`config.mk`:
```
export PLATFORM = ihp-sg13g2
export DESIGN_NAME = dff_share_arb
export DESIGN_NICKNAME = d
export VERILOG_FILES = /design/src/rtl/dff_share_arb_pkg.sv /design/src/rtl/dff_share_arb_rr_pick.sv /design/src/rtl/dff_share_arb.sv
export SDC_FILE = /design/constraint.sdc
export NUM_CORES = 1
export LEC_CHECK = 0
export ABC_AREA = 0
export CAP_MARGIN = 20
export CORE_MARGIN = 20
export CORE_UTILIZATION = 26
export CTS_BUF_LIST = sg13g2_buf_16
export CTS_CLUSTER_DIAMETER = 40
export DETAILED_ROUTE_END_ITERATION = 6
export DONT_BUFFER_PORTS = 1
export HOLD_SLACK_MARGIN = 0.03
export PLACE_DENSITY = 0.44
export SYNTH_ARGS = -nofsm -noshare
export SYNTH_HDL_FRONTEND = slang
export SYNTH_SLANG_ARGS = --single-unit
export TNS_END_PERCENT = 100
```
`constraint.sdc`:
```
create_clock -name clk -period 2.85 [get_ports clk]
set_clock_uncertainty 0.1 [all_clocks]
set_input_delay 0.285 -clock clk [delete_from_list [all_inputs] [get_ports clk]]
set_output_delay 0.285 -clock clk [all_outputs]
set_load 0.005 [all_outputs]
```
`src/rtl/dff_share_arb_pkg.sv`:
```
// Shared definitions for the shared-register arbiter: FSM encoding, counter
// width and a helper for sizing requester index fields.
package dff_share_arb_pkg;

  typedef enum logic [1:0] {
    ST_IDLE  = 2'd0,
    ST_GRANT = 2'd1,
    ST_ACK   = 2'd2
  } state_e;

  localparam int WR_CNT_W = 8;

  // Index width for n requesters; never below one bit.
  function automatic int idx_width(input int n);
    return (n > 1) ? $clog2(n) : 1;
  endfunction

endpackage

```
`src/rtl/dff_share_arb_rr_pick.sv`:
```
// Round-robin picker: returns the first asserted request at or after ptr,
// wrapping modulo N_REQ, as both a one-hot vector and a binary index.
module rr_pick
  import dff_share_arb_pkg::*;
#(
  parameter int N_REQ = 4,
  parameter int IDX_W = idx_width(N_REQ)
) (
  input  logic [N_REQ-1:0] req,
  input  logic [IDX_W-1:0] ptr,
  output logic [N_REQ-1:0] onehot,
  output logic [IDX_W-1:0] idx,
  output logic             any
);

  assign any = |req;

  // Scan requesters starting at ptr; the first hit wins.
  always_comb begin
    logic [IDX_W:0]   raw_v;
    logic [IDX_W:0]   sum_v;
    logic [IDX_W-1:0] pos_v;
    logic             found_v;
    onehot  = '0;
    idx     = '0;
    found_v = 1'b0;
    raw_v   = '0;
    sum_v   = '0;
    pos_v   = '0;
    for (int off = 0; off < N_REQ; off++) begin
      raw_v = {1'b0, ptr} + (IDX_W+1)'(off);
      // ptr and off are both below N_REQ, so one subtraction wraps fully.
      sum_v = (raw_v >= (IDX_W+1)'(N_REQ)) ? (raw_v - (IDX_W+1)'(N_REQ)) : raw_v;
      pos_v = sum_v[IDX_W-1:0];
      if (!found_v && req[pos_v]) begin
        found_v       = 1'b1;
        onehot[pos_v] = 1'b1;
        idx           = pos_v;
      end else begin
        found_v = found_v;
      end
    end
  end

endmodule

```
`src/rtl/dff_share_arb.sv`:
```
// Shared data register written by N_REQ requesters through a round-robin
// IDLE -> GRANT -> ACK handshake. All outputs come straight from registers.
module dff_share_arb
  import dff_share_arb_pkg::*;
#(
  parameter int N_REQ = 4,
  parameter int WIDTH = 8
) (
  input  logic                   clk,
  input  logic                   rst,
  input  logic [N_REQ-1:0]       req,
  input  logic [N_REQ*WIDTH-1:0] d_in,
  output logic [N_REQ-1:0]       gnt,
  output logic [N_REQ-1:0]       ack,
  output logic [WIDTH-1:0]       q,
  output logic                   q_valid,
  output logic                   busy,
  output logic [WR_CNT_W-1:0]    wr_count
);

  localparam int IDX_W = idx_width(N_REQ);

  state_e              state_q;
  logic [N_REQ-1:0]    gnt_q;
  logic [N_REQ-1:0]    ack_q;
  logic [WIDTH-1:0]    q_q;
  logic                q_valid_q;
  logic                busy_q;
  logic [WR_CNT_W-1:0] wr_count_q;
  logic [IDX_W-1:0]    rr_ptr_q;
  logic [IDX_W-1:0]    idx_q;

  logic [N_REQ-1:0]    pick_onehot_s;
  logic [IDX_W-1:0]    pick_idx_s;
  logic                pick_any_s;
  logic                req_held_s;
  logic [IDX_W-1:0]    ptr_next_s;
  logic [WIDTH-1:0]    d_slice_s [N_REQ];

  for (genvar g = 0; g < N_REQ; g++) begin : g_slice
    assign d_slice_s[g] = d_in[g*WIDTH +: WIDTH];
  end

  rr_pick #(
    .N_REQ (N_REQ),
    .IDX_W (IDX_W)
  ) u_rr_pick (
    .req    (req),
    .ptr    (rr_ptr_q),
    .onehot (pick_onehot_s),
    .idx    (pick_idx_s),
    .any    (pick_any_s)
  );

  // The granted requester is still asserting its request.
  assign req_held_s = |(req & gnt_q);
  assign ptr_next_s = (idx_q == IDX_W'(N_REQ-1)) ? '0 : (idx_q + IDX_W'(1));

  // Arbitration FSM with registered grant/ack, data register and write counter.
  always_ff @(posedge clk) begin
    if (rst) begin
      state_q    <= ST_IDLE;
      gnt_q      <= '0;
      ack_q      <= '0;
      q_q        <= '0;
      q_valid_q  <= 1'b0;
      busy_q     <= 1'b0;
      wr_count_q <= '0;
      rr_ptr_q   <= '0;
      idx_q      <= '0;
    end else begin
      case (state_q)
        ST_IDLE: begin
          ack_q <= '0;
          if (pick_any_s) begin
            gnt_q   <= pick_onehot_s;
            idx_q   <= pick_idx_s;
            busy_q  <= 1'b1;
            state_q <= ST_GRANT;
          end else begin
            gnt_q   <= '0;
            busy_q  <= 1'b0;
            state_q <= ST_IDLE;
          end
        end
        ST_GRANT: begin
          gnt_q <= '0;
          if (req_held_s) begin
            // Data is taken as it stands on this edge, not at grant time.
            q_q        <= d_slice_s[idx_q];
            q_valid_q  <= 1'b1;
            ack_q      <= gnt_q;
            wr_count_q <= wr_count_q + WR_CNT_W'(1'b1);
            busy_q     <= 1'b1;
            state_q    <= ST_ACK;
          end else begin
            // Requester withdrew: drop the grant, keep priority where it was.
            ack_q   <= '0;
            busy_q  <= 1'b0;
            state_q <= ST_IDLE;
          end
        end
        ST_ACK: begin
          ack_q    <= '0;
          gnt_q    <= '0;
          rr_ptr_q <= ptr_next_s;
          busy_q   <= 1'b0;
          state_q  <= ST_IDLE;
        end
        default: begin
          gnt_q   <= '0;
          ack_q   <= '0;
          busy_q  <= 1'b0;
          state_q <= ST_IDLE;
        end
      endcase
    end
  end

  assign gnt      = gnt_q;
  assign ack      = ack_q;
  assign q        = q_q;
  assign q_valid  = q_valid_q;
  assign busy     = busy_q;
  assign wr_count = wr_count_q;

endmodule

```
==> results.ini, run 1 <==
[floorplan]
fp.dieH_um=149.4
initial_utilization_pct=27.00
num_io_pins=64
taps=0
fp-row-count=28
core_area_um2=11530
die_x_um=149.4
die_area_um2=22330

[yosys]
synth.ff_latch_count=32
synth_cell_type_count=34
syn_inst=172
yosys.area.top_type_share_pct=50.35
yosysWarnings=1
syn_area_um2=3114
ys_seq_area_share_pct=50.35
avgSynthCellArea_um2=18.10
yosys-top-cells-area=dfrbpq_1 (50%), mux4_1 (9.8%), a21oi_1 (6.7%)
yosysTopAreaCell=dfrbpq_1
synthFlopType=dfrbpq_1
synthTopCellsByCount=dfrbpq_1 (32), a21oi_1 (23), nand2_1 (21)
yosysMostFrequentCell=dfrbpq_1

[timing]
fin_ws_ns=1.522
relSlewSlack_pct=84.10
worstMarginPinSlew_ns=0.3986
period_needed_ns=1.328
maxSlewViolCount=0
finalSetupViolCount=0
final_hold_viol_count=0
fmax_mhz=752.8
period_share_pct=46.61
rsz0062_at_grt=no
tns_ns=0
drv_fanout=0

[clock_tree]
cts_made_buffers=9
clkLatencyLatePin_ns=0.16
cts_setup_buffers=0
clk_pin_slew_ns=0.02
post_cts_resized=0
cts_root_buffer=buf_16
cts_buffer_depth=2
cts_sinks=32
htreeDepth=3
hold_buffers=0
cts_tree=built

[worst_setup_path]
crit_type=reg -> reg
cp_max_fo=8
startpoint_type=register
end_kind=register
worstPathRequired_ns=2.78
reg2reg_slack_ns=1.52
worstReg2RegEnd=q[3]
cp.arrival_ns=1.26
ff2ff_path_depth=6
endpoint=q[3]
worstReg2RegStart=gnt[3]
crit_start=gnt[3]

[cells_and_area]
nFillCells=764
nets=248
multi_input_area_um2=1377
area_delta_synth_final_pct=18.12
antennaDiodeCount=0
drive_above_1_share_pct=7.212
seqCellArea_um2=1568

[power]
p_int_mw=1.112
ir_worst_vdd_uv=2860
switching_share_pct=15.00
power_density_nw_per_um2=355.7
p_leak_nw=507.6
clkPwrFrac_pct=47.3
p_comb_share_pct=4.4
p_switching_uw=196.2
seqPwrFrac_pct=48.3

[worst_hold_path]
hold_path_class=in -> reg

[route]
routed-via-count=1241
drt-metal2-wl_um=3403
vias_per_cell=5.966
routed_wl_um=6246
dr_wl_metal3_um=2803
dr.pass1.iters=3
first_iter_violations=78
wl_metal4_um=39
avgRoutedWirePerCell_um=30.03
postRouteAntennaNets=0
drc_errors=0

[global_routing]
overflow=0
grt_usage_pct=4.131
grt_pass1_wl_um=9525
antenna_found_initial=0
grt_max_degree=28
grt_pass1_vias=1379

[run_status]
status=completed

[job]
drv_cap=0

[placed_design]
dp.final_hpwl_um=4955
portBuffers=0
place_ws_ns=1.435
gp_congestion=0.5393

area by class of cell:
type / count / area share, %
timing repair buffer: 6 / 1.184
inverter: 9 / 1.332
multi-input combinational: 120 / 37.44
tie: 32 / 6.315
sequential: 32 / 42.62
clock buffer: 9 / 11.10
through the flow:
stage	hold WS (ns)	utilization (%)	power, mW	area (µm²)	std cells
after detailed placement	0.2091	28.35	0.6954	3270	199
after global placement	0.2053	28.35	0.6961	3270	199
final	0.08232	31.89	1.308	3678	208
after global routing	0.07156	31.89	1.349	3678	208
after CTS	0.07829	31.89	1.323	3678	208
after floorplan	0.1733	-	0.6893	3339	203
power by group through the flow:
stage	combinational (mW)	clock (mW)	sequential, mW
final	0.0578	0.618	0.632
after global placement	0.0587	0	0.637
after floorplan	0.0569	0	0.632
after detailed placement	0.0582	0	0.637
after global routing	0.0646	0.650	0.634
after CTS	0.0583	0.632	0.633
critical path, cell delays in order, from the launching register on:
cell	delay [ns]
dfrbpq_1	0.20
a22oi_1	0.17
a21o_1	0.19
buf_1	0.19
buf_1	0.20
nand2_1	0.08
a21oi_1	0.08
sequential cells by signal (all words and copies together), names as in the netlist, 2 cells and up:
name,flops
ack,4
wr_count,8
state_q,2
q,8
rr_ptr_q,2
gnt,4
idx_q,2
layer usage:
layer	global-route usage, %	part of all wire (%)	vias to the layer above
Metal1	-	-	681
Metal2	10.32	54	548
Metal3	6.632	45	12
Metal4	0	0.62	0
Metal5	0	0	-
how the worst min path moves through the flow:
stage | startpoint | to | slack, ns | cells after the start
after floorplan | gnt[0] | ack[0] | 0.17 | 1
after global placement | q_valid | q_valid | 0.21 | 2
after detailed placement | gnt[0] | ack[0] | 0.21 | 1
after CTS | rst | wr_count[0] | 0.08 | 1
after global routing | rst | wr_count[6] | 0.07 | 1
final | rst | idx_q[0] | 0.08 | 1
cell usage in the layout, fill, tap and decap left out, types with 4 or more instances in the layout:
master    count
buf_1         6
inv_1         9
tiehi        32
nand2_1      21
o21ai_1      13
mux4_1        8
buf_16        9
a21oi_1      23
dfrbpq_1     32
and2_1        6
nor2_1       11
nand2b_1      4
kinds of logic (layout without fill, tap and decap cells):
family          after synthesis  in the layout  synth area share (%)
xor+xnor                      2              2                0.9324
mux                          10             10                 10.96
buf+inv                      19             24                 5.187
simple gates                 64             64                 18.65
other cells                   1             32                0.2331
compound gates               44             44                 13.69
flops                        32             32                 50.35
Note: power is estimated with default switching activity, not from simulation.
==> run 2: changes to the inputs <==
Clock period 2.85 ns to 1.4 ns, I/O delays scaled along.
==> run 2 against run 1 <==
  * Cell count increased by 5.8%
  * Register-to-register slack got worse by 1.5 ns
  * Sequential share of layout area is 1.8 points lower
  * Setup slack lost 1.5 ns
  * Core utilization grew 1.4 points
  * Combinational power up 150%
  * Power rose by 100%
  * Critical path depth down 1
  * Die area did not move
  * Global-route usage about the same
  * Largest power group unchanged
  * Via count grew 0.56%
==> results.ini, run 2 (synthesis results as in run 1) <==
[route]
dr_wl_metal3_um=2802  ; about the same
routed_wl_um=6522  ; +4.4%
first_iter_violations=39  ; -50%
dr.pass1.iters=4  ; +1
routed-via-count=1248  ; +0.56%
drt-metal2-wl_um=3704  ; +8.8%
avgRoutedWirePerCell_um=29.65  ; -1.3%
wl_metal4_um=15  ; -62%
drc_errors=0  ; unchanged
vias_per_cell=5.673  ; -4.9%
postRouteAntennaNets=0  ; unchanged
highest_layer=Metal4

[timing]
fin_ws_ns=0.05621  ; -1.465 ns
worstMarginPinSlew_ns=0.2439  ; -0.1547 ns
period_needed_ns=1.344  ; +0.01547 ns
relSlewSlack_pct=90.27  ; +6.2 points
final_hold_viol_count=0  ; unchanged
finalSetupViolCount=0  ; unchanged
period_share_pct=95.98  ; +49 points
maxSlewViolCount=0  ; unchanged
tns_ns=0  ; unchanged
fmax_mhz=744.2  ; -1.2%
rsz0062_at_grt=no
drv_fanout=0  ; unchanged

[cells_and_area]
final_cell_mix=dfrbpq_1 (32), tiehi (32), a21oi_1 (23)
drive_above_1_share_pct=7.273  ; +0.061 points
nets=260  ; +4.8%
fin_area_um2=3839  ; +4.4%
post-route-util_pct=33.29  ; +1.4 points
antennaDiodeCount=0  ; unchanged
area_delta_synth_final_pct=23.31

[power]
power_mw=2.679  ; +100%
power_density_nw_per_um2=697.9  ; +96%
ir_worst_vdd_uv=7578  ; +160%
p_leak_nw=497.1  ; -2.1%

[worst_setup_path]
reg2reg_slack_ns=0.06  ; -1.47 ns
critPathTopFamily=buffers and inverters
crit_type=reg -> reg
worstPathRequired_ns=1.34  ; -1.44 ns
cpPeakStageDelay_ns=0.37  ; +0.17 ns
cp.arrival_ns=1.28  ; +0.02 ns
end_kind=register
cp_max_fo=6  ; -2
crit_slowest_cell=dlygate4sd3_1
worstReg2RegEnd=wr_count[4]
ff2ff_path_depth=5  ; -1
startpoint_type=register
path_buf_inv=1  ; -1
worstReg2RegStart=gnt[3]
path_cells=a22oi_1, a21oi_2, nand2_1, mux2_1, dlygate4sd3_1
crit_start=gnt[3]

[placed_design]
dp.final_hpwl_um=4956  ; about the same
gp_congestion=0.5398  ; about the same
place_ws_ns=0.1877  ; -1.247 ns
post_dp_cell_area_um2=3279  ; +0.28%
portBuffers=0  ; unchanged

[worst_hold_path]
holdPathStages=3  ; +2
hold_path_class=in -> reg
min_from=req[1]
whs_endpoint=idx_q[1]

[floorplan]
num_io_pins=64  ; unchanged
die_x_um=149.4  ; unchanged
initial_utilization_pct=27.00  ; unchanged
taps=0  ; unchanged
fp.dieH_um=149.4  ; unchanged
die_area_um2=22330  ; unchanged
fp-row-count=28  ; unchanged
core_area_um2=11530  ; unchanged

[clock_tree]
hold_buffers=8  ; +8
cts_tree=built
clkLatencyLatePin_ns=0.16  ; about the same
post_cts_resized=0  ; unchanged
cts_setup_buffers=0  ; unchanged
cts_sinks=32  ; unchanged
cts_root_buffer=buf_16
htreeDepth=3  ; unchanged
cts_buffer_depth=2  ; unchanged
clk_pin_slew_ns=0.02  ; about the same
cts_made_buffers=9  ; unchanged

[global_routing]
grt_usage_pct=4.167  ; +0.036 points
grt_pass1_wl_um=9540  ; +0.16%
grt_pass1_vias=1354  ; -1.8%
grt_max_degree=24  ; -14%
overflow=0  ; unchanged
antenna_found_initial=0  ; unchanged

[run_status]
status=completed

[job]
drv_cap=0  ; unchanged

## run 2: changes by cell type in the layout (fill, tap and decap cells not counted)
cell / delta
buf_2: +1
dlygate4sd3_1: +8
buf_1: +3
## run 2: worst register-to-register path, stage by stage (launching register included)
cell and delay [ns]:
dfrbpq_1 0.19, a22oi_1 0.16, a21oi_2 0.17, nand2_1 0.07, mux2_1 0.16, dlygate4sd3_1 0.37
## run 2: layout make-up
class	instances	area [µm²]
inverter	9	48.99
fill	770	7693
timing repair buffer	18	205.0
sequential	32	1568
clock buffer	9	408.2
tie	32	232.2
multi-input combinational	120	1377
## run 2: stage by stage
step                      hold WS, ns  std cells
after floorplan                0.1305        203
after global placement         0.1089        200
after detailed placement       0.1153        200
after CTS                     0.04034        217
after global routing          0.06220        220
final                         0.04222        220
## run 2: power breakdown
part           internal (mW)  switching, mW
Sequential              1.27         0.0129
Clock                  0.931          0.321
Combinational         0.0731         0.0700
Total                   2.27          0.404
## run 2: worst max path at each step
stage                  endpoint  depth (start not counted)  slack, ns
floorplan           wr_count[7]                          4       0.34
global placement    wr_count[2]                          5       0.21
detailed placement         q[3]                          5       0.19
CTS                 wr_count[4]                          5       0.03
global route        wr_count[4]                          5      0.003
finish              wr_count[4]                          5       0.06
## run 2: layer usage
layer	global-route usage, %	vias to the layer above
Metal1	-	704
Metal2	10.83	540
Metal3	6.376	4
Metal4	0	0
Metal5	0	-
==> run 3: changes to the inputs <==
Settings changed: CORE_ASPECT_RATIO from default to 0.75.
==> run 3 against run 2 <==
  * Non-clock buffer count up 1
  * Sequential power about the same
  * Hold slack got worse by 0.0040 ns
  * Cell area barely moved
  * Clock-buffer cell count stayed put
  * Sequential cell count is the same
  * Register-to-register slack better by 0.11 ns
  * Cell count increased by 0.45%
  * Combinational power about the same
  * Die area up 0.41%
  * Fmax grew 9.0%
  * Critical path type unchanged
==> results.ini, run 3 (synthesis results as in run 1) <==
[timing]
finalSetupViolCount=0  ; unchanged
fmax_mhz=810.8  ; +9.0%
rsz0062_at_grt=no
final_hold_viol_count=0  ; unchanged
relSlewSlack_pct=89.95  ; -0.32 points
worstMarginPinSlew_ns=0.2519  ; +0.008002 ns
maxSlewViolCount=0  ; unchanged
period_needed_ns=1.233  ; -0.1104 ns
drv_fanout=0  ; unchanged
tns_ns=0  ; unchanged
period_share_pct=88.10  ; -7.9 points

[global_routing]
overflow=0  ; unchanged
antenna_found_initial=0  ; unchanged
grt_usage_pct=4.154  ; -0.013 points
grt_max_degree=24  ; unchanged
grt_pass1_wl_um=9691  ; +1.6%
grt_pass1_vias=1381  ; +2.0%

[worst_setup_path]
worstReg2RegEnd=q[4]
cp_max_fo=8  ; +2
cpPeakStageDelay_ns=0.25  ; -0.12 ns
startpoint_type=register
cp.arrival_ns=1.16  ; -0.12 ns
end_kind=register
crit_type=reg -> reg
critPathTopFamily=compound AO/OA/AOI/OAI gates
crit_start=gnt[2]
path_cells=a22oi_1, a21o_1, buf_1, nand2_1, a21oi_1
worstPathRequired_ns=1.33  ; about the same
crit_slowest_cell=a21o_1
ff2ff_path_depth=5  ; unchanged
reg2reg_slack_ns=0.17  ; +0.11 ns
worstReg2RegStart=gnt[2]
path_buf_inv=1  ; unchanged

[power]
p_switching_uw=413.2  ; +2.3%
clkPwrFrac_pct=46.9  ; +0.2 points
power_density_nw_per_um2=699.9  ; +0.29%
seqPwrFrac_pct=47.8  ; about the same
ir_worst_vdd_uv=5878  ; -22%
p_leak_nw=493.6  ; -0.72%
p_comb_share_pct=5.4  ; about the same
switching_share_pct=15.36  ; +0.28 points
p_int_mw=2.276  ; about the same

[clock_tree]
clk_pin_slew_ns=0.02  ; about the same
htreeDepth=3  ; unchanged
clkLatencyLatePin_ns=0.16  ; about the same
cts_made_buffers=9  ; unchanged
cts_root_buffer=buf_16
cts_buffer_depth=2  ; unchanged
cts_sinks=32  ; unchanged
cts_tree=built
cts_setup_buffers=0  ; unchanged

[placed_design]
portBuffers=0  ; unchanged
gp_congestion=0.5080  ; -5.9%
dp.final_hpwl_um=5006  ; +1.0%

[worst_hold_path]
whs_endpoint=wr_count[4]
holdPathStages=2  ; -1
min_from=rst
hold_path_class=in -> reg

[route]
routed_wl_um=6607  ; +1.3%
drc_errors=0  ; unchanged
first_iter_violations=55  ; +41%
routed-via-count=1294  ; +3.7%
dr.pass1.iters=4  ; unchanged
postRouteAntennaNets=0  ; unchanged
avgRoutedWirePerCell_um=29.90  ; +0.84%
vias_per_cell=5.855  ; +3.2%

[floorplan]
die_area_um2=22420  ; +0.41%
die_x_um=166.4  ; +11%
core_area_um2=11410  ; -1.1%
taps=0  ; unchanged
fp.dieH_um=134.8  ; -9.8%
num_io_pins=64  ; unchanged
initial_utilization_pct=27.29  ; +0.29 points
fp-row-count=24  ; -14%

[job]
drv_cap=0  ; unchanged

[run_status]
status=completed

[cells_and_area]
nets=261  ; +0.38%
antennaDiodeCount=0  ; unchanged
final_cell_mix=dfrbpq_1 (32), tiehi (32), a21oi_1 (23)
area_delta_synth_final_pct=23.43  ; about the same
drive_above_1_share_pct=7.240  ; -0.033 points
post-route-util_pct=33.68  ; +0.39 points

## run 3: worst register-to-register path: stages, from the launching register on
cell      delay (ns)
dfrbpq_1        0.19
a22oi_1         0.19
a21o_1          0.25
buf_1           0.20
nand2_1         0.09
a21oi_1         0.08
## run 3: worst max-delay path by stage
stage                  end  slack (ns)  cells after the start
3_3_place_gp          q[1]        0.21                      5
6_report              q[4]        0.17                      5
2_1_floorplan  wr_count[7]        0.34                      4
3_5_place_dp          q[4]        0.15                      5
5_1_grt               q[0]        0.05                      5
4_1_cts               q[4]        0.12                      5
## run 3: routing by layer
layer   GRT usage, %  share of wire (%)  routed length, µm
Metal2         10.59                 54               3579
Metal3         6.581                 46               3013
Metal4             0               0.21                 14
Metal5             0                  0                  0
## run 3: power by group through the flow
| stage | clock network (mW) | registers [mW] | logic, mW |
|---|---|---|---|
| 2_1_floorplan | 0 | 1.29 | 0.116 |
| 3_3_place_gp | 0 | 1.29 | 0.124 |
| 3_5_place_dp | 0 | 1.29 | 0.122 |
| 4_1_cts | 1.29 | 1.29 | 0.141 |
| 5_1_grt | 1.33 | 1.29 | 0.160 |
| 6_report | 1.26 | 1.28 | 0.145 |
## run 3: what timing repair did
action	4_1_cts	5_1_grt
hold endpoints to repair	26	1
hold buffers	6	1
resized for setup	0	0
## run 3: area by class of cell
| cell class | instances | area (µm²) |
|---|---|---|
| Sequential cell | 32 | 1568 |
| Fill cell | 734 | 7566 |
| Inverter | 9 | 48.99 |
| Clock buffer | 9 | 408.2 |
| Tie cell | 32 | 232.2 |
| Timing Repair Buffer | 19 | 208.7 |
| Multi-Input combinational cell | 120 | 1377 |
## run 3: per-stage QoR
step	worst slack [ns]	hold slack (ns)	instances	power (mW)	instance area (µm²)
2_1_floorplan	0.3362	0.1305	203	1.403	3339
3_3_place_gp	0.2073	0.1177	201	1.418	3291
3_5_place_dp	0.1538	0.1146	201	1.417	3291
4_1_cts	0.1233	0.03028	216	2.717	3798
5_1_grt	0.05221	0.03026	221	2.777	3843
6_report	0.1666	0.03821	221	2.690	3843
